$ cat config.mk
export PLATFORM = asap7
export DESIGN_NAME = demux_1to8_tdm_flat
export DESIGN_NICKNAME = d
export VERILOG_FILES = /design/src/rtl/demux_1to8_tdm_pkg.sv /design/src/rtl/demux_1to8_tdm_if.sv /design/src/rtl/demux_1to8_tdm_lane_reg.sv /design/src/rtl/demux_1to8_tdm.sv /design/src/flat_wrapper.sv
export SDC_FILE = /design/constraint.sdc
export NUM_CORES = 1
export LEC_CHECK = 0
export BUFFER_PORTS_ARGS = -buffer_cell BUFx3_ASAP7_75t_R
export CORE_MARGIN = 1
export CORE_UTILIZATION = 35
export CORNER = WC
export CTS_CLUSTER_SIZE = 30
export DETAILED_ROUTE_END_ITERATION = 10
export PLACE_DENSITY = 0.67
export SLEW_MARGIN = 30
export SYNTH_ARGS = -nofsm -noshare
export SYNTH_HDL_FRONTEND = slang
export SYNTH_SLANG_ARGS = --single-unit
$ cat constraint.sdc
# times in ps, capacitances in fF
create_clock -name clk -period 1389 [get_ports clk]
set_input_delay 347.25 -clock clk [delete_from_list [all_inputs] [get_ports clk]]
set_output_delay 347.25 -clock clk [all_outputs]
set_load 0.5 [all_outputs]
$ cat src/rtl/demux_1to8_tdm_pkg.sv
// Shared constants and the frame-tracking state type for the 1-to-8 TDM demultiplexer.
package demux_pkg;
  localparam int N_LANES = 8;
  localparam int SEL_W = 3;
  localparam logic [N_LANES-1:0] LANE_MASK_FULL = 8'hFF;

  typedef enum logic {
    S_EMPTY,
    S_FILL
  } state_t;
endpackage

$ cat src/rtl/demux_1to8_tdm_if.sv
// Sample-in / frame-out bundle of the TDM demultiplexer.
interface demux_1to8_tdm_if #(
  parameter int WIDTH = 1
);
  import demux_pkg::*;

  logic                       din_valid;
  logic [WIDTH-1:0]           din;
  logic [SEL_W-1:0]           sel;
  logic                       auto_mode;
  logic                       clear;
  logic [N_LANES*WIDTH-1:0]   y;
  logic                       y_valid;
  logic [N_LANES-1:0]         lane_mask;
  logic [SEL_W-1:0]           slot;
  logic                       overrun;

  modport master (
    output din, din_valid, sel, auto_mode, clear,
    input  y, y_valid, lane_mask, slot, overrun
  );

  modport slave (
    input  din, din_valid, sel, auto_mode, clear,
    output y, y_valid, lane_mask, slot, overrun
  );
endinterface

$ cat src/rtl/demux_1to8_tdm_lane_reg.sv
// One output lane register: async reset, loads d when we is high.
module demux_lane_reg #(
  parameter int WIDTH = 1
) (
  input  logic             clk,
  input  logic             rst,
  input  logic             we,
  input  logic [WIDTH-1:0] d,
  output logic [WIDTH-1:0] q
);
  always_ff @(posedge clk or posedge rst) begin
    if (rst)     q <= '0;
    else if (we) q <= d;
  end
endmodule

$ cat src/rtl/demux_1to8_tdm.sv
// Registered 1-to-8 TDM demultiplexer: steers samples into lane registers and
// flags frame completion and lane overruns.
//
// state   | meaning
// S_EMPTY | no lane written in the current frame
// S_FILL  | at least one lane written, frame not yet complete
module demux_1to8_tdm
  import demux_pkg::*;
#(
  parameter int WIDTH = 1
) (
  input  logic           clk,
  input  logic           rst,
  demux_1to8_tdm_if.slave bus
);
  state_t                    state, state_next;
  logic [N_LANES-1:0]        lane_mask, mask_next, idx_hot;
  logic [SEL_W-1:0]          slot, slot_next, idx;
  logic                      y_valid_r, y_valid_next;
  logic                      overrun_r, overrun_next;
  logic                      wr;
  logic [N_LANES*WIDTH-1:0]  y_int;

  assign idx     = bus.auto_mode ? slot : bus.sel;
  assign idx_hot = N_LANES'(1) << idx;
  assign wr      = bus.din_valid & ~bus.clear;

  always_comb begin
    state_next   = state;
    mask_next    = lane_mask;
    slot_next    = slot;
    y_valid_next = 1'b0;
    overrun_next = 1'b0;
    if (bus.clear) begin
      mask_next  = '0;
      slot_next  = '0;
      state_next = S_EMPTY;
    end else if (bus.din_valid) begin
      if (bus.auto_mode) slot_next = slot + SEL_W'(1);
      if (lane_mask[idx]) overrun_next = 1'b1;
      if ((lane_mask | idx_hot) == LANE_MASK_FULL) begin
        y_valid_next = 1'b1;
        mask_next    = '0;
        state_next   = S_EMPTY;
      end else begin
        mask_next    = lane_mask | idx_hot;
        state_next   = S_FILL;
      end
    end
  end

  always_ff @(posedge clk or posedge rst) begin
    if (rst) begin
      state     <= S_EMPTY;
      lane_mask <= '0;
      slot      <= '0;
      y_valid_r <= 1'b0;
      overrun_r <= 1'b0;
    end else begin
      state     <= state_next;
      lane_mask <= mask_next;
      slot      <= slot_next;
      y_valid_r <= y_valid_next;
      overrun_r <= overrun_next;
    end
  end

  for (genvar i = 0; i < N_LANES; i++) begin : g_lane
    demux_lane_reg #(.WIDTH(WIDTH)) u_lane (
      .clk (clk),
      .rst (rst),
      .we  (wr && (idx == SEL_W'(i))),
      .d   (bus.din),
      .q   (y_int[i*WIDTH +: WIDTH])
    );
  end

  assign bus.y         = y_int;
  assign bus.y_valid   = y_valid_r;
  assign bus.lane_mask = lane_mask;
  assign bus.slot      = slot;
  assign bus.overrun   = overrun_r;
endmodule

$ cat src/flat_wrapper.sv
// flat-port wrapper written by rule: the top's interface ports become plain ports
module demux_1to8_tdm_flat import demux_pkg::*;
#(
  parameter int WIDTH = 1
)
  (clk, rst, bus_din, bus_din_valid, bus_sel, bus_auto_mode, bus_clear, bus_y, bus_y_valid, bus_lane_mask, bus_slot, bus_overrun);
  demux_1to8_tdm_if #(.WIDTH(WIDTH)) bus_i ();
  input  logic clk;
  input  logic rst;
  input wire logic [$bits(bus_i.din)-1:0] bus_din;
  input wire logic [$bits(bus_i.din_valid)-1:0] bus_din_valid;
  input wire logic [$bits(bus_i.sel)-1:0] bus_sel;
  input wire logic [$bits(bus_i.auto_mode)-1:0] bus_auto_mode;
  input wire logic [$bits(bus_i.clear)-1:0] bus_clear;
  output wire logic [$bits(bus_i.y)-1:0] bus_y;
  output wire logic [$bits(bus_i.y_valid)-1:0] bus_y_valid;
  output wire logic [$bits(bus_i.lane_mask)-1:0] bus_lane_mask;
  output wire logic [$bits(bus_i.slot)-1:0] bus_slot;
  output wire logic [$bits(bus_i.overrun)-1:0] bus_overrun;
  assign bus_i.din = bus_din;
  assign bus_i.din_valid = bus_din_valid;
  assign bus_i.sel = bus_sel;
  assign bus_i.auto_mode = bus_auto_mode;
  assign bus_i.clear = bus_clear;
  assign bus_y = bus_i.y;
  assign bus_y_valid = bus_i.y_valid;
  assign bus_lane_mask = bus_i.lane_mask;
  assign bus_slot = bus_i.slot;
  assign bus_overrun = bus_i.overrun;
  demux_1to8_tdm #(.WIDTH(WIDTH)) u_core (.clk(clk), .rst(rst), .bus(bus_i));
endmodule
$ cat asap7_excerpts/config.mk
# Some lines of asap7/config.mk
# The design's config.mk overrides what is set with ?=.
export DONT_USE_CELLS          = *x1p*_ASAP7* *xp*_ASAP7*
export DONT_USE_CELLS          += SDF* ICG*
export MIN_ROUTING_LAYER       ?= M2
export MIN_CLK_ROUTING_LAYER   ?= M4
export MAX_ROUTING_LAYER       ?= M7
$ cat asap7_excerpts/tech.lef
# Some lines of asap7/lef/asap7_tech_1x_201209.lef
LAYER M1
  TYPE ROUTING ;
  DIRECTION VERTICAL ;
  PITCH 0.036 ;
  WIDTH 0.018 ;
END M1
LAYER M2
  TYPE ROUTING ;
  DIRECTION HORIZONTAL ;
  WIDTH 0.018 ;
  PITCH 0.045 0.036 ;
END M2
LAYER M3
  TYPE ROUTING ;
  DIRECTION VERTICAL ;
  PITCH 0.036 ;
  WIDTH 0.018 ;
END M3
LAYER M4
  TYPE ROUTING ;
  DIRECTION HORIZONTAL ;
  PITCH 0.048 ;
  WIDTH 0.024 ;
END M4
LAYER M5
  TYPE ROUTING ;
  DIRECTION VERTICAL ;
  PITCH 0.048 ;
  WIDTH 0.024 ;
END M5
LAYER M6
  TYPE ROUTING ;
  DIRECTION HORIZONTAL ;
  PITCH 0.064 ;
  WIDTH 0.032 ;
END M6
LAYER M7
  TYPE ROUTING ;
  DIRECTION VERTICAL ;
  PITCH 0.064 ;
  WIDTH 0.032 ;
  TYPE ROUTING ;
  DIRECTION VERTICAL ;
END M7
# Some lines of asap7/lef/asap7sc7p5t_28_R_1x_220121a.lef
SITE asap7sc7p5t
  CLASS CORE ;
  SIZE 0.054 BY 0.270 ;
END asap7sc7p5t
$ cat asap7_excerpts/setRC.tcl
# Some lines of asap7/setRC.tcl
# kohm/um and fF/um, for estimates until the routed wires are extracted.
set_layer_rc -layer M2 -resistance 4.62311E-02 -capacitance 1.84542E-01
set_layer_rc -layer M3 -resistance 3.63251E-02 -capacitance 1.53955E-01
set_layer_rc -layer M4 -resistance 2.03083E-02 -capacitance 1.89434E-01
set_layer_rc -layer M5 -resistance 1.93005E-02 -capacitance 1.71593E-01
set_layer_rc -layer M6 -resistance 1.18619E-02 -capacitance 1.76146E-01
set_layer_rc -layer M7 -resistance 1.25311E-02 -capacitance 1.47030E-01
set_wire_rc -signal -resistance 3.23151E-02 -capacitance 1.73323E-01
set_wire_rc -clock -resistance 5.13971E-02 -capacitance 1.44549E-01
$ cat asap7_excerpts/cells.lib
/* An excerpt, not the whole library; the values are those that the flow read. It holds, for a
   selection of cell families, the type with the most total area after synthesis (run 1). Some cells
   of the worst setup path after layout (run 1) are included. Some of that path's arcs have their
   delay table, with only the index points near the path's slews and loads. Further tables are
   examples, with their first few index points only. Units and nominal conditions, the same in each
   file, are given once. Other cells, attributes and tables are omitted. */
/* asap7/lib/NLDM/asap7sc7p5t_AO_RVT_SS_nldm_211120.lib.gz */
library (asap7sc7p5t_AO_RVT_SS_nldm_211120) {
  delay_model : table_lookup;
  capacitive_load_unit (1,ff);
  leakage_power_unit : "1pW";
  time_unit : "1ps";
  voltage_unit : "1V";
  input_threshold_pct_fall : 50;
  input_threshold_pct_rise : 50;
  nom_temperature : 100;
  nom_voltage : 0.63;
  output_threshold_pct_fall : 50;
  output_threshold_pct_rise : 50;
  slew_lower_threshold_pct_fall : 10;
  slew_lower_threshold_pct_rise : 10;
  slew_upper_threshold_pct_fall : 90;
  slew_upper_threshold_pct_rise : 90;
  operating_conditions (PVT_0P63V_100C) {
    process : 1;
    temperature : 100;
    voltage : 0.63;
  }
  cell (AOI221x1_ASAP7_75t_R) {
    area : 0.20412;
    leakage_power () {
      value : 1776.63;
    }
    pin (Y) {
      direction : output;
      function : "(!A1 * !B1 * !C) + (!A1 * !B2 * !C) + (!A2 * !B1 * !C) + (!A2 * !B2 * !C)";
    }
    pin (A1) {
      direction : input;
      capacitance : 0.820883;
      rise_capacitance : 0.808829;
      fall_capacitance : 0.820883;
    }
    pin (A2) {
      direction : input;
      capacitance : 0.775728;
      rise_capacitance : 0.771825;
      fall_capacitance : 0.775728;
    }
    pin (B1) {
      direction : input;
      capacitance : 0.822134;
      rise_capacitance : 0.813827;
      fall_capacitance : 0.822134;
    }
    pin (B2) {
      direction : input;
      capacitance : 0.782233;
      rise_capacitance : 0.77932;
      fall_capacitance : 0.782233;
    }
    pin (C) {
      direction : input;
      capacitance : 0.816621;
      rise_capacitance : 0.816621;
      fall_capacitance : 0.814927;
    }
  }
}
/* asap7/lib/NLDM/asap7sc7p5t_INVBUF_RVT_SS_nldm_220122.lib.gz */
library (asap7sc7p5t_INVBUF_RVT_SS_nldm_211120) {
  lu_table_template (delay_template_7x7_x1) {
    variable_1 : input_net_transition;
    variable_2 : total_output_net_capacitance;
  }
  cell (BUFx3_ASAP7_75t_R) {
    area : 0.08748;
    pin (Y) {
      direction : output;
      function : "A";
      timing () {
        related_pin : "A";
        timing_sense : positive_unate;
        timing_type : combinational;
        cell_rise (delay_template_7x7_x1) {
          index_1 ("5, 10, 20");
          index_2 ("2.88, 5.76, 11.52, 23.04");
          values ( \
            "25.3873, 32.0785, 44.7256, 69.5331", \
            "27.1437, 33.8478, 46.5008, 71.3093", \
            "30.8771, 37.5719, 50.2205, 75.0318" \
          );
        }
      }
    }
    pin (A) {
      direction : input;
      capacitance : 0.587707;
      rise_capacitance : 0.587656;
      fall_capacitance : 0.587707;
    }
  }
  cell (INVx1_ASAP7_75t_R) {
    area : 0.04374;
    pin (Y) {
      direction : output;
      function : "!A";
      timing () {
        related_pin : "A";
        timing_sense : negative_unate;
        timing_type : combinational;
        cell_fall (delay_template_7x7_x1) {
          index_1 ("20, 40, 80");
          index_2 ("2.88, 5.76");
          values ( \
            "24.2587, 38.2193", \
            "31.9242, 45.8725", \
            "44.0278, 61.344" \
          );
        }
      }
    }
    pin (A) {
      direction : input;
      capacitance : 0.578766;
      rise_capacitance : 0.578766;
      fall_capacitance : 0.578112;
    }
  }
}
/* asap7/lib/NLDM/asap7sc7p5t_OA_RVT_SS_nldm_211120.lib.gz */
library (asap7sc7p5t_OA_RVT_SS_nldm_211120) {
  lu_table_template (delay_template_7x7_x1) {
    variable_1 : input_net_transition;
    variable_2 : total_output_net_capacitance;
  }
  cell (OA21x2_ASAP7_75t_R) {
    area : 0.10206;
    leakage_power () {
      value : 2495.68;
    }
    pin (Y) {
      direction : output;
      function : "(A1 * B) + (A2 * B)";
      timing () {
        related_pin : "A1";
        timing_sense : positive_unate;
        timing_type : combinational;
        cell_fall (delay_template_7x7_x1) {
          index_1 ("20, 40, 80, 160");
          index_2 ("2.88, 5.76, 11.52");
          values ( \
            "45.1951, 53.8744, 69.0198", \
            "49.9064, 58.593, 73.675", \
            "57.9114, 66.7817, 82.0701", \
            "69.3167, 78.7831, 94.3901" \
          );
        }
      }
    }
    pin (A1) {
      direction : input;
      capacitance : 0.513005;
      rise_capacitance : 0.508331;
      fall_capacitance : 0.513005;
    }
    pin (A2) {
      direction : input;
      capacitance : 0.542924;
      rise_capacitance : 0.542924;
      fall_capacitance : 0.542145;
    }
    pin (B) {
      direction : input;
      capacitance : 0.531608;
      rise_capacitance : 0.531608;
      fall_capacitance : 0.525547;
    }
  }
}
/* asap7/lib/NLDM/asap7sc7p5t_SEQ_RVT_SS_nldm_220123.lib */
library (asap7sc7p5t_SEQ_RVT_SS_nldm_220123) {
  power_lut_template (passive_power_template_7x1) {
    variable_1 : input_transition_time;
  }
  cell (DFFASRHQNx1_ASAP7_75t_R) {
    area : 0.37908;
    leakage_power () {
      value : 4004.39;
    }
    pin (QN) {
      direction : output;
      function : "IQN";
    }
    pin (CLK) {
      direction : input;
      capacitance : 0.433982;
      rise_capacitance : 0.433982;
      fall_capacitance : 0.433396;
      internal_power () {
        when : "(!D * !RESETN * !SETN * !QN)";
        rise_power (passive_power_template_7x1) {
          index_1 ("5, 10");
          values ( \
            "0.212268, 0.210696" \
          );
        }
      }
    }
    pin (D) {
      direction : input;
      capacitance : 0.527811;
      rise_capacitance : 0.527811;
      fall_capacitance : 0.521693;
    }
    pin (RESETN) {
      direction : input;
      capacitance : 0.704025;
      rise_capacitance : 0.704025;
      fall_capacitance : 0.701066;
    }
    pin (SETN) {
      direction : input;
      capacitance : 1.02641;
      rise_capacitance : 1.02641;
      fall_capacitance : 1.0259;
    }
    ff (IQN,IQNN) {
      clear : "!SETN";
      clocked_on : "CLK";
      next_state : "!D";
      preset : "!RESETN";
    }
  }
}
/* asap7/lib/NLDM/asap7sc7p5t_SIMPLE_RVT_SS_nldm_211120.lib.gz */
library (asap7sc7p5t_SIMPLE_RVT_SS_nldm_211120) {
  lu_table_template (delay_template_7x7_x1) {
    variable_1 : input_net_transition;
    variable_2 : total_output_net_capacitance;
  }
  cell (AND3x1_ASAP7_75t_R) {
    area : 0.08748;
    pin (Y) {
      direction : output;
      function : "(A * B * C)";
      timing () {
        related_pin : "B";
        timing_sense : positive_unate;
        timing_type : combinational;
        cell_rise (delay_template_7x7_x1) {
          index_1 ("40, 80, 160");
          index_2 ("2.88, 5.76, 11.52");
          values ( \
            "58.1606, 77.1528, 114.174", \
            "66.2877, 85.4191, 122.484", \
            "78.0918, 97.4716, 134.817" \
          );
        }
      }
    }
    pin (A) {
      direction : input;
      capacitance : 0.548668;
      rise_capacitance : 0.547046;
      fall_capacitance : 0.548668;
    }
    pin (B) {
      direction : input;
      capacitance : 0.511133;
      rise_capacitance : 0.511133;
      fall_capacitance : 0.501984;
    }
    pin (C) {
      direction : input;
      capacitance : 0.510343;
      rise_capacitance : 0.510343;
      fall_capacitance : 0.499426;
    }
  }
  cell (AND3x2_ASAP7_75t_R) {
    area : 0.10206;
    pin (Y) {
      direction : output;
      function : "(A * B * C)";
      timing () {
        related_pin : "C";
        timing_sense : positive_unate;
        timing_type : combinational;
        cell_rise (delay_template_7x7_x1) {
          index_1 ("80, 160");
          index_2 ("1.44, 2.88");
          values ( \
            "55.4782, 62.2038", \
            "65.8791, 73.0677" \
          );
        }
      }
    }
    pin (A) {
      direction : input;
      capacitance : 0.548068;
      rise_capacitance : 0.547896;
      fall_capacitance : 0.548068;
    }
    pin (B) {
      direction : input;
      capacitance : 0.509482;
      rise_capacitance : 0.509482;
      fall_capacitance : 0.499963;
    }
    pin (C) {
      direction : input;
      capacitance : 0.542222;
      rise_capacitance : 0.542222;
      fall_capacitance : 0.531635;
    }
  }
  cell (NAND3x2_ASAP7_75t_R) {
    area : 0.2916;
    pin (Y) {
      direction : output;
      function : "(!A) + (!B) + (!C)";
      timing () {
        related_pin : "C";
        timing_sense : negative_unate;
        timing_type : combinational;
        cell_rise (delay_template_7x7_x1) {
          index_1 ("20, 40");
          index_2 ("2.88, 5.76, 11.52");
          values ( \
            "31.021, 40.5525, 59.4762", \
            "38.3905, 48.002, 66.903" \
          );
        }
      }
    }
    pin (A) {
      direction : input;
      capacitance : 2.46724;
      rise_capacitance : 2.46419;
      fall_capacitance : 2.46724;
    }
    pin (B) {
      direction : input;
      capacitance : 2.40927;
      rise_capacitance : 2.40927;
      fall_capacitance : 2.32231;
    }
    pin (C) {
      direction : input;
      capacitance : 2.20627;
      rise_capacitance : 2.20627;
      fall_capacitance : 2.10353;
    }
  }
  cell (OR4x1_ASAP7_75t_R) {
    area : 0.10206;
    pin (Y) {
      direction : output;
      function : "(A) + (B) + (C) + (D)";
      timing () {
        related_pin : "D";
        timing_sense : positive_unate;
        timing_type : combinational;
        cell_fall (delay_template_7x7_x1) {
          index_1 ("20, 40");
          index_2 ("0.72, 1.44, 2.88");
          values ( \
            "59.705, 66.0229, 76.118", \
            "62.8918, 69.2171, 79.3043" \
          );
        }
      }
    }
    pin (A) {
      direction : input;
      capacitance : 0.553988;
      rise_capacitance : 0.553988;
      fall_capacitance : 0.55117;
    }
    pin (B) {
      direction : input;
      capacitance : 0.50988;
      rise_capacitance : 0.503481;
      fall_capacitance : 0.50988;
    }
    pin (C) {
      direction : input;
      capacitance : 0.505853;
      rise_capacitance : 0.497947;
      fall_capacitance : 0.505853;
    }
    pin (D) {
      direction : input;
      capacitance : 0.524946;
      rise_capacitance : 0.515291;
      fall_capacitance : 0.524946;
    }
  }
}
# Yosys cells after proc, flatten, opt, wreduce, memory -nomap -nowiden
# Index checks and enable logic that the tools add are counted.
# op_classes
add_sub_neg,1
n_mul,0
div,0
order_cmp,1
n_eq_ne,8
n_shift,1
n_mux,15
n_bitwise,3
reduce_logical,12
# ops
operator,n
2-to-1 mux 8 bit,3
"== test 3 bit, second input constant",4
2-to-1 mux 3 bit,4
"== test 8 bit, second input constant",1
logical AND 1 bit,8
OR 8 bit,1
"<< shifter 1 x 3 -> 8 bit, first input constant",1
2-to-1 mux 1 bit,7
"== test 3 x 2 -> 1 bit, second input constant",2
"< comparator 3 x 4 -> 1 bit, second input constant",1
nonzero test 2 bit,2
"adder 3 x 1 -> 3 bit, second input constant",1
binary-select mux 1 bit (select 3 bit),1
"== test 3 x 1 -> 1 bit, second input constant",1
zero test 3 bit,1
AND reduction 2 bit,1
bitwise AND 1 bit,1
inverter 1 bit,1
# word_totals
reg_bits,21
latchBits,0
ramBits,0
romBits,0
input_bits,9
out_inout_bits,21
word_cells,53
memories,0

# Logic depth before layout (Yosys ltp)
# Gate-level depths: netlist (run 1).
# depth
ltp_word,7
depth_mapped,9
ltp_nobuf,6

# By module
# From an unflattened synthesis (run 1), not the netlist that was laid out.
# unflattened
cells_unflattened,181
hier_area_um2,22.264
# modules_own_cells
module,instances,cells_per_inst,area_per_inst_um2,seq_area_each_um2
demux_1to8_tdm,1,133,16.665,4.928
demux_lane_reg,8,6,0.700,0.379

# Worst setup path before layout (run 1)
# OpenSTA, ideal clock, no wires.
# synth_path
path_kind,in2reg
startpoint,input bus_auto_mode
endpoint,"register u_core.y_valid_r, in the netlist u_core.bus.y_valid"
setup_time_ps,35.2
arrival_time_ps,679.7
t_required_ps,1353.8
setup_slack_ps,674.1
stages,8
n_path_buf,2
cell_sequence,BUFx12f -> OR3x1 -> OA21x2 -> OR4x1 -> NAND3x2 -> AND3x1 -> BUFx6f -> AND3x2
# synth_between
elab_chain_cells,7
# synth_lines
element,line,rtl
start: declaration,flat_wrapper.sv:13,input wire logic [$bits(bus_i.auto_mode)-1:0] bus_auto_mode;
2-to-1 mux 3 bit,demux_1to8_tdm.sv:24,assign idx = bus.auto_mode ? slot : bus.sel;
<< shifter 1 x 3 -> 8 bit,demux_1to8_tdm.sv:25,assign idx_hot = N_LANES'(1) << idx;
OR 8 bit,demux_1to8_tdm.sv:41,if ((lane_mask | idx_hot) == LANE_MASK_FULL) begin
== test 8 bit,demux_1to8_tdm.sv:41,
2-to-1 mux 1 bit,demux_1to8_tdm.sv:41,
2-to-1 mux 1 bit,demux_1to8_tdm.sv:38,end else if (bus.din_valid) begin
2-to-1 mux 1 bit,demux_1to8_tdm.sv:34,if (bus.clear) begin
named net u_core.y_valid_next,demux_1to8_tdm.sv:19,"logic y_valid_r, y_valid_next;"
end signal: assignment,demux_1to8_tdm.sv:63,y_valid_r <= y_valid_next;
end: declaration,demux_1to8_tdm.sv:19,
# The timed path passes the listed nets, and every way through them passes these cells.
# A chain may end at the register's enable or synchronous reset.

# Worst setup path in the final report (run 1)
# Ends and elaborated chain as after synthesis.

# Use of the excerpt's cells after synthesis (run 1)
# synth_cells_by_type
cell,n,total_area_um2
DFFASRHQNx1,21,7.961
OA21x2,19,1.939
AOI221x1,8,1.633
INVx1,26,1.137
AND3x1,5,0.437
NAND3x2,1,0.292
BUFx3,2,0.175
AND3x2,1,0.102
OR4x1,1,0.102
types not in the excerpt (20),80,8.004
total,164,21.783

# Worst setup path after layout (run 1), arc by arc
# Extracted parasitics: loads include the wires, and delays are computed at the effective capacitance, not at the whole load.
# layout_path_start
path_kind,in2reg
input_arrival_ps,347.2
# layout_arcs
cell,arc,edge_in_out,input_wire_delay_ps,in_slew_ps,load_fF,cell_delay_ps
BUFx3,A->Y,rise->rise,0.0,0.2,9.82,38.9
INVx1,A->Y,rise->fall,0.6,54.5,3.16,37.7
OA21x2,A1->Y,fall->fall,0.2,43.7,3.09,51.1
OR4x1,D->Y,fall->fall,0.4,26.7,2.18,72.2
NAND3x2,C->Y,fall->rise,0.2,39.1,5.39,46.3
AND3x1,B->Y,rise->rise,0.3,60.0,8.03,95.6
AND3x2,C->Y,rise->rise,0.6,126.3,0.56,57.2
# layout_path_end
arrival_time_ps,748.5
t_required_ps,1431.6
setup_slack_ps,683.0

==> results.sh, run 1 <==
export IMPL_area_delta_synth_final_pct=19.07
export IMPL_post_place_cells=255
export IMPL_dp_hpwl_um=341
export IMPL_grt_pass1_wl_um=711
export IMPL_arrival_ps=749
export IMPL_htree_num_levels=1
export IMPL_startpoint_type="input pin"
export IMPL_worstPathMaxFanout=13
export IMPL_worstSetupPathType="in -> reg"
export IMPL_finalSetupViolations=0
export IMPL_dr_wl_m3_um=210
export IMPL_endpoint_kind="register"
export IMPL_critPathLaunch="bus_auto_mode"
export IMPL_first_global_vias=1503
export IMPL_p_leak_uw=0.2847
export IMPL_num_vias=1611
export IMPL_synth_cell_types=29
export IMPL_reg2reg_depth=6
export IMPL_nets=213
export IMPL_placementRows=28
export IMPL_antenna_left=0
export IMPL_dp_slack_ps=606.2
export IMPL_numCtsBuffers=3
export IMPL_r2r_slack_ps=867
export IMPL_vdd_ir_drop_max_mv=0.3808
export IMPL_synth_ff_type="DFFASRHQNx1"
export IMPL_final_period_utilization_pct=50.83
export IMPL_dieArea_um2=97.77
export IMPL_rr_endpoint="u_core.bus.y_valid$_DFF_PP0_"
export IMPL_critPathCapture="u_core.bus.y_valid$_DFF_PP0_"
export IMPL_final_max_slew_viol_count=0
export IMPL_gp_congestion=0.5562
export IMPL_crit_required_ps=1432
export IMPL_p_total_uw=31.94
export IMPL_fin_worst_skew_ps=8.640
export IMPL_fin_crit_ps=706.0
export IMPL_grt_max_degree=22
export IMPL_root_buffer="BUFx2"
export IMPL_clock_sinks=21
export IMPL_m4_length_um=32
export IMPL_drc=0
export IMPL_num_fill_cells=340
export IMPL_p_per_area_nw_per_um2=1231
export IMPL_routedWlPerCell_um=1.653
export IMPL_async_reset_ff_share_pct=100.0
export IMPL_worst_slack_ps=683.0
export IMPL_fmax_mhz=1416
export IMPL_drt_m2_wl_um=161
export IMPL_hold_viol_final=0
export IMPL_drt_iter0_markers=30
export IMPL_postCtsHoldBufs=0
export IMPL_grt_usage_pct=5.600
export IMPL_tightest_slew_ps=139.4
export IMPL_avgViaCountPerCell=6.220
export IMPL_relSlewSlack_pct=56.43
export IMPL_cts_buffer_depth=2
export IMPL_multi_input_area_um2=11.20
export IMPL_drv_cap=0
export IMPL_dr_pass1_iters=3
export IMPL_dr_max_layer_used="M5"
export IMPL_outcome="finished clean"
export IMPL_clock_latency_ps=71
export IMPL_syn_avg_cell_area_um2=0.1328
export IMPL_diodes=0
export IMPL_rsz0062_at_grt="false"
export IMPL_boundaryPins=30
export IMPL_cts_clk_slew_worst_paths_ps=58
export IMPL_fin_tns_setup_ps=0
export IMPL_port_buffers=29
export IMPL_timing_rr_start="u_core.bus.slot[1]$_DFFE_PP0P_"
export IMPL_syn_area_um2=21.78
export IMPL_yosysSeqAreaShare_pct=36.55
export IMPL_finalNonFillerCells=259
export IMPL_grt_overflow=0
export IMPL_design_core_area_um2=59.19
export IMPL_drive_above_1_share_pct=37.44
export IMPL_yosys_warnings=1
export IMPL_wirelength_um=428
export IMPL_cts_tree="done"
export IMPL_ys_ff_latch=21
export IMPL_hold_class="reg -> reg"
export IMPL_die_x_um=9.888
export IMPL_die_h_um=9.888
export IMPL_seqCellArea_um2=7.961
export IMPL_cts_setup_buffers=0
export IMPL_syn_instance_count=164
export IMPL_cts_resized=0
export IMPL_initial_core_util_pct=36.80
## sequential cells by signal, indices dropped and copies added, names as in the netlist
| signal | cells |
|---|---|
| u_core.bus.y_valid | 1 |
| u_core.bus.overrun | 1 |
| u_core.g_lane.u_lane.q | 8 |
| u_core.bus.lane_mask | 8 |
| u_core.bus.slot | 3 |
## cell usage after synthesis (2+ instances only)
cell / count / area [um2]
INVx1: 26 / 1.137
DFFASRHQNx1: 21 / 7.961
OA21x2: 19 / 1.939
NAND2x1: 14 / 1.225
OR3x1: 12 / 1.050
BUFx2: 11 / 0.8019
AND2x2: 10 / 0.8748
AO21x1: 8 / 0.6998
AOI221x1: 8 / 1.633
AND3x1: 5 / 0.4374
AO221x1: 4 / 0.5832
NOR2x1: 3 / 0.2624
OA211x2: 3 / 0.3499
AOI21x1: 2 / 0.2333
BUFx3: 2 / 0.1750
OA222x2: 2 / 0.3499
XNOR2x2: 2 / 0.3208
## kinds of logic after synthesis
logic type	Yosys count	share of synthesized area [%]
flip-flops	21	36.55
XOR/XNOR	2	1.473
other	1	0.2008
AND/OR/NAND/NOR	48	20.35
buffers and inverters	42	11.85
AO/OA/AOI/OAI	50	29.59
## worst max-delay path, stage by stage
cell and delay, ps:
BUFx3 39, INVx1 38, OA21x2 51, OR4x1 72
NAND3x2 46, AND3x1 96, AND3x2 57
## final cells by class
cell class,count,share of cell area [%]
tie cells,21,3.541
clock buffers,4,1.630
flip-flops and latches,21,30.69
inverters,27,4.609
well taps,56,6.296
multi-input cells,100,43.17
repair buffers,30,10.06
## cell usage in the layout (no fill, tap or decap), drive strengths merged
cell type | Yosys | routed
AND2 | 10 | 10
AND3 | 6 | 6
AO21 | 8 | 8
AO221 | 4 | 4
AO32 | 1 | 1
AO33 | 1 | 1
AOI21 | 2 | 2
AOI211 | 1 | 1
AOI221 | 8 | 8
BUF | 15 | 34
DFFASRHQN | 21 | 21
INV | 27 | 27
NAND2 | 14 | 14
NAND3 | 1 | 1
NOR2 | 3 | 3
OA21 | 19 | 19
OA211 | 3 | 3
OA222 | 2 | 2
OA31 | 1 | 1
OR2 | 1 | 1
OR3 | 12 | 12
OR4 | 1 | 1
TIEHI | 1 | 21
XNOR2 | 2 | 2
## where the power goes
part	leakage, uW	switching [uW]	internal [uW]	total, uW
sequential	0.0468	1.28	12.2	13.6
clock	0.00707	4.24	4.10	8.35
combinational	0.231	4.27	5.52	10.0
## worst min-delay path by stage
stage | startpoint | endpoint | depth (start not counted)
after floorplan | u_core.g_lane[0].u_lane.q$_DFFE_PP0P_ | u_core.g_lane[0].u_lane.q$_DFFE_PP0P_ | 2
final | u_core.g_lane[2].u_lane.q$_DFFE_PP0P_ | u_core.g_lane[2].u_lane.q$_DFFE_PP0P_ | 2
after global placement | u_core.g_lane[5].u_lane.q$_DFFE_PP0P_ | u_core.g_lane[5].u_lane.q$_DFFE_PP0P_ | 2
after detailed placement | u_core.g_lane[2].u_lane.q$_DFFE_PP0P_ | u_core.g_lane[2].u_lane.q$_DFFE_PP0P_ | 2
after CTS | u_core.g_lane[2].u_lane.q$_DFFE_PP0P_ | u_core.g_lane[2].u_lane.q$_DFFE_PP0P_ | 2
after global routing | u_core.g_lane[3].u_lane.q$_DFFE_PP0P_ | u_core.g_lane[3].u_lane.q$_DFFE_PP0P_ | 2
## stage by stage
| stage | util, % | area, um2 | hold slack [ps] |
|---|---|---|---|
| floorplan | - | 22.66 | 100.4 |
| global placement | 43.10 | 25.52 | 102.3 |
| detailed placement | 43.10 | 25.52 | 103.1 |
| CTS | 43.82 | 25.94 | 101.6 |
| global route | 43.82 | 25.94 | 105.8 |
| finish | 43.82 | 25.94 | 101.4 |
## layer usage
layer  up-vias  global-route usage, %
M4          24                  1.282
M6           0                      0
M3          93                  10.83
M5           0                  2.713
M2         879                  12.59
M1         615                      -
M7           -                      0
No activity file was read; power rests on OpenSTA's default activity.
==> inputs of run 2 (changes only) <==
- clock period: 1389 -> 685 ps (I/O delays scaled with it)
==> run 2 against run 1 <==
  * Register-to-register slack got worse by 700 ps
  * Via count rose by 2.2%
  * Clock power rose by 65%
  * Critical path type unchanged
==> results.sh, run 2 (synthesized netlist as in run 1, its figures left out) <==
export IMPL_grt_pass1_wl_um=704
export IMPL_grt_usage_pct=5.527
export IMPL_port_buffers=29
export IMPL_fmax_mhz=1906
export IMPL_design_core_area_um2=59.19
export IMPL_boundaryPins=30
export IMPL_clock_latency_ps=73
export IMPL_drc=0
export IMPL_p_per_area_nw_per_um2=2374
export IMPL_antenna_left=0
export IMPL_p_leak_uw=0.2819
export IMPL_fin_crit_ps=524.7
export IMPL_crit_chain="BUFx3, INVx1, OA21x2, OR4x1, NAND3x2, AND3x1, AND3x2"
export IMPL_crit_required_ps=731
export IMPL_avgViaCountPerCell=6.355
export IMPL_final_common_cell="BUFx3"
export IMPL_fin_tns_setup_ps=0
export IMPL_reg_largest_list="u_core.bus.lane_mask (8), u_core.g_lane.u_lane.q (8), u_core.bus.slot (3)"
export IMPL_finalNonFillerCells=259
export IMPL_worstSetupPathType="in -> reg"
export IMPL_finalSetupViolations=0
export IMPL_endpoint_kind="register"
export IMPL_r2r_slack_ps=166
export IMPL_tightest_slew_ps=143.5
export IMPL_dp_hpwl_um=338.3
export IMPL_root_buffer="BUFx2"
export IMPL_grt_max_degree=22
export IMPL_dieArea_um2=97.77
export IMPL_routedWlPerCell_um=1.660
export IMPL_numCtsBuffers=3
export IMPL_hold_viol_final=0
export IMPL_grt_overflow=0
export IMPL_drv_cap=0
export IMPL_post_place_cells=255
export IMPL_final_period_utilization_pct=76.60
export IMPL_cts_setup_buffers=0
export IMPL_area_delta_synth_final_pct=18.54
export IMPL_drt_iter0_markers=21
export IMPL_cts_tree="done"
export IMPL_cts_clk_slew_worst_paths_ps=64
export IMPL_placementRows=28
export IMPL_postCtsHoldBufs=0
export IMPL_slowest_delay_ps=93
export IMPL_nets=213
export IMPL_gp_congestion=0.5543
export IMPL_die_h_um=9.888
export IMPL_fin_util_pct=43.62
export IMPL_cts_resized=0
export IMPL_dr_pass1_iters=3
export IMPL_first_global_vias=1459
export IMPL_hold_ws_ps=101.4
export IMPL_cts_buffer_depth=2
export IMPL_initial_core_util_pct=36.80
export IMPL_final_area_um2=25.82
export IMPL_wirelength_um=430
export IMPL_outcome="finished clean"
export IMPL_layout_common_cells="BUFx3, INVx1, DFFASRHQNx1, TIEHIx1, OA21x2"
export IMPL_die_x_um=9.888
export IMPL_final_max_slew_viol_count=0
export IMPL_vdd_ir_drop_max_mv=0.6293
export IMPL_worstPathMaxFanout=13
export IMPL_clock_sinks=21
export IMPL_crit_slowest_cell="AND3x1"
export IMPL_fin_worst_skew_ps=8.648
export IMPL_drive_above_1_share_pct=37.44
export IMPL_rsz0062_at_grt="false"
export IMPL_htree_num_levels=1
export IMPL_diodes=0
export IMPL_arrival_ps=571
export IMPL_placed_area_um2=25.52
export IMPL_num_vias=1646
export IMPL_hold_class="reg -> reg"
export IMPL_relSlewSlack_pct=55.14
export IMPL_startpoint_type="input pin"
run 2: final timing paths:
kind | to | depth (start not counted) | from
max in group asynchronous | u_core.bus.slot[0]$_DFFE_PP0P_ | 3 | rst
hold / removal | u_core.g_lane[3].u_lane.q$_DFFE_PP0P_ | 2 | u_core.g_lane[3].u_lane.q$_DFFE_PP0P_
setup / recovery | u_core.bus.y_valid$_DFF_PP0_ | 7 | bus_auto_mode
min in group asynchronous | u_core.g_lane[6].u_lane.q$_DFFE_PP0P_ | 3 | rst
hold reg to reg | u_core.g_lane[3].u_lane.q$_DFFE_PP0P_ | 2 | u_core.g_lane[3].u_lane.q$_DFFE_PP0P_
setup reg to reg | u_core.bus.y_valid$_DFF_PP0_ | 6 | u_core.bus.slot[1]$_DFFE_PP0P_
run 2: through the flow:
| stage | setup WS [ps] | power (uW) |
|---|---|---|
| 6_report | 160.3 | 61.30 |
| 5_1_grt | 151.7 | 63.77 |
| 4_1_cts | 164.4 | 61.71 |
| 3_5_place_dp | 80.24 | 48.33 |
| 3_3_place_gp | 82.89 | 48.18 |
| 2_1_floorplan | 146.1 | 43.68 |
run 2: area by class of cell:
cell class / count / area, um2
clock buffer: 3 / 0.2187
fill: 332 / 33.37
tie: 21 / 0.9185
inverter: 27 / 1.196
sequential: 21 / 7.961
timing repair buffer: 30 / 2.610
tap: 56 / 1.633
multi-input combinational: 100 / 11.20
clock inverter: 1 / 0.08748
run 2: layer usage:
metal	global-route usage [%]	vias up	wire length [um]
M5	2.412	0	22
M4	1.282	23	37
M6	0	0	0
M7	0	-	0
M2	12.55	907	158
M1	-	615	-
M3	10.77	101	211
run 2: power by group:
part           switching, uW  total [uW]  leakage, uW  internal (uW)
Clock                   9.57        13.8      0.00424           4.18
Sequential              2.61        27.5       0.0468           24.8
Combinational           8.64        20.1        0.231           11.2
run 2: critical path: cells and delay by family:
kind,cells,cell delay (ps)
compound gates,1,51
buf+inv,2,77
simple gates,4,267
==> inputs of run 3 (changes only) <==
- clock period: 685 -> 510 ps (I/O delays scaled with it)
==> run 3 against run 2 <==
  * Critical path depth did not move
  * Via count about the same
  * Power rose by 35%
  * Final cell count increased by 2.7%
  * Worst setup slack worse by 120 ps
  * Critical endpoint is now u_core.bus.lane_mask[7]$_DFFE_PP0P_
==> results.sh, run 3 (synthesized netlist as in run 1, its figures left out) <==
export IMPL_reg2reg_depth=7
export IMPL_htree_num_levels=1
export IMPL_drv_cap=0
export IMPL_rsz0062_at_grt="false"
export IMPL_relSlewSlack_pct=55.72
export IMPL_die_h_um=9.888
export IMPL_antenna_left=0
export IMPL_r2r_slack_ps=37
export IMPL_critPathCapture="u_core.bus.lane_mask[7]$_DFFE_PP0P_"
export IMPL_cts_buffer_depth=2
export IMPL_gp_congestion=0.5238
export IMPL_grt_max_degree=22
export IMPL_die_x_um=9.888
export IMPL_routedWlPerCell_um=1.684
export IMPL_area_delta_synth_final_pct=21.28
export IMPL_timing_rr_start="u_core.bus.slot[0]$_DFFE_PP0P_"
export IMPL_fmax_mhz=2113
export IMPL_p_per_area_nw_per_um2=3132
export IMPL_wirelength_um=448
export IMPL_grt_overflow=0
export IMPL_slowest_delay_ps=134
export IMPL_worstPathMaxFanout=6
export IMPL_p_leak_uw=0.2996
export IMPL_fin_worst_skew_ps=7.981
export IMPL_placementRows=28
export IMPL_cts_clk_slew_worst_paths_ps=63
export IMPL_postCtsHoldBufs=0
export IMPL_finalSetupViolations=0
export IMPL_hold_viol_final=0
export IMPL_grt_pass1_wl_um=719
export IMPL_dp_hpwl_um=356.1
export IMPL_worstSetupPathType="reg -> reg"
export IMPL_nets=220
export IMPL_vdd_ir_drop_max_mv=0.7389
export IMPL_tightest_slew_ps=141.7
export IMPL_cts_resized=0
export IMPL_drive_above_1_share_pct=39.52
export IMPL_outcome="finished clean"
export IMPL_reg_largest_list="u_core.bus.lane_mask (8), u_core.g_lane.u_lane.q (8), u_core.bus.slot (3)"
export IMPL_final_common_cell="BUFx3"
export IMPL_avgViaCountPerCell=6.184
export IMPL_arrival_ps=518
export IMPL_boundaryPins=30
export IMPL_numCtsBuffers=3
export IMPL_critPathLaunch="u_core.bus.slot[0]$_DFFE_PP0P_"
export IMPL_final_max_slew_viol_count=0
export IMPL_hp_start="bus_clear"
export IMPL_endpoint_kind="register"
export IMPL_clock_latency_ps=73
export IMPL_design_core_area_um2=59.19
export IMPL_clock_sinks=21
export IMPL_dieArea_um2=97.77
export IMPL_crit_slowest_cell="DFFASRHQNx1"
export IMPL_rr_endpoint="u_core.bus.lane_mask[7]$_DFFE_PP0P_"
export IMPL_first_global_vias=1590
export IMPL_startpoint_type="register"
export IMPL_crit_chain="INVx2, AO32x1, OA211x2, AO221x1, AND3x1, BUFx6f, AOI221x1"
export IMPL_hold_class="in -> reg"
export IMPL_cts_tree="done"
export IMPL_num_vias=1645
export IMPL_fin_crit_ps=473.3
export IMPL_dr_pass1_iters=3
export IMPL_drc=0
export IMPL_fin_util_pct=44.63
export IMPL_fin_tns_setup_ps=0
export IMPL_diodes=0
export IMPL_port_buffers=29
export IMPL_final_period_utilization_pct=92.81
export IMPL_root_buffer="BUFx2"
export IMPL_layout_common_cells="BUFx3, INVx1, DFFASRHQNx1, TIEHIx1, OA21x2"
export IMPL_initial_core_util_pct=36.80
export IMPL_grt_usage_pct=5.624
export IMPL_crit_required_ps=554
export IMPL_cts_setup_buffers=0
export IMPL_drt_iter0_markers=43
## run 3: changes by cell type in the layout (fill, tap and decap cells not counted), sizes merged
| cell | before | now |
|---|---|---|
| BUF | 33 | 40 |
## run 3: routing by layer
layer,wire [um],global-route usage (%),vias up
M1,-,-,629
M2,171,12.65,902
M3,222,11.22,91
M4,32,1.199,23
M5,22,2.369,0
M6,0,0,0
M7,0,0,-
## run 3: area by class of cell
class | count | area [um2]
Tie cell | 21 | 0.9185
Clock buffer | 3 | 0.2187
Tap cell | 56 | 1.633
Multi-Input combinational cell | 100 | 11.20
Inverter | 27 | 1.196
Fill cell | 321 | 32.78
Clock inverter | 1 | 0.08748
Sequential cell | 21 | 7.961
Timing Repair Buffer | 37 | 3.208
## run 3: stage by stage
step	area, um2	hold slack (ps)	instances	total power [uW]	setup WS (ps)
final	26.42	75.53	266	82.75	36.69
after global routing	26.42	75.34	266	85.82	24.78
after CTS	26.42	76.50	266	83.12	33.59
after detailed placement	26.11	103.1	262	65.30	6.642
after global placement	26.11	102.8	262	65.15	8.210
after floorplan	22.66	100.4	184	58.59	14.86
## run 3: how the worst min path moves through the flow
stage | to | slack [ps] | cells past startpoint
after detailed placement | u_core.g_lane[5].u_lane.q$_DFFE_PP0P_ | 103 | 2
after CTS | u_core.bus.lane_mask[1]$_DFFE_PP0P_ | 77 | 2
after global placement | u_core.g_lane[5].u_lane.q$_DFFE_PP0P_ | 103 | 2
after floorplan | u_core.g_lane[0].u_lane.q$_DFFE_PP0P_ | 100 | 2
final | u_core.bus.lane_mask[1]$_DFFE_PP0P_ | 76 | 2
after global routing | u_core.bus.lane_mask[1]$_DFFE_PP0P_ | 75 | 2
## run 3: power breakdown
part,total [uW],switching [uW],internal (uW)
logic,27.4,11.8,15.4
registers,36.8,3.46,33.3
clock network,18.5,12.9,5.62
## run 3: critical path, delay by kind of cell (launching register included)
kind                   cells  cell delay [ps]
AOI/OAI and AO/OA          4              184
buffers and inverters      2               80
DFF                        1              134
and+or+nand+nor            1               46
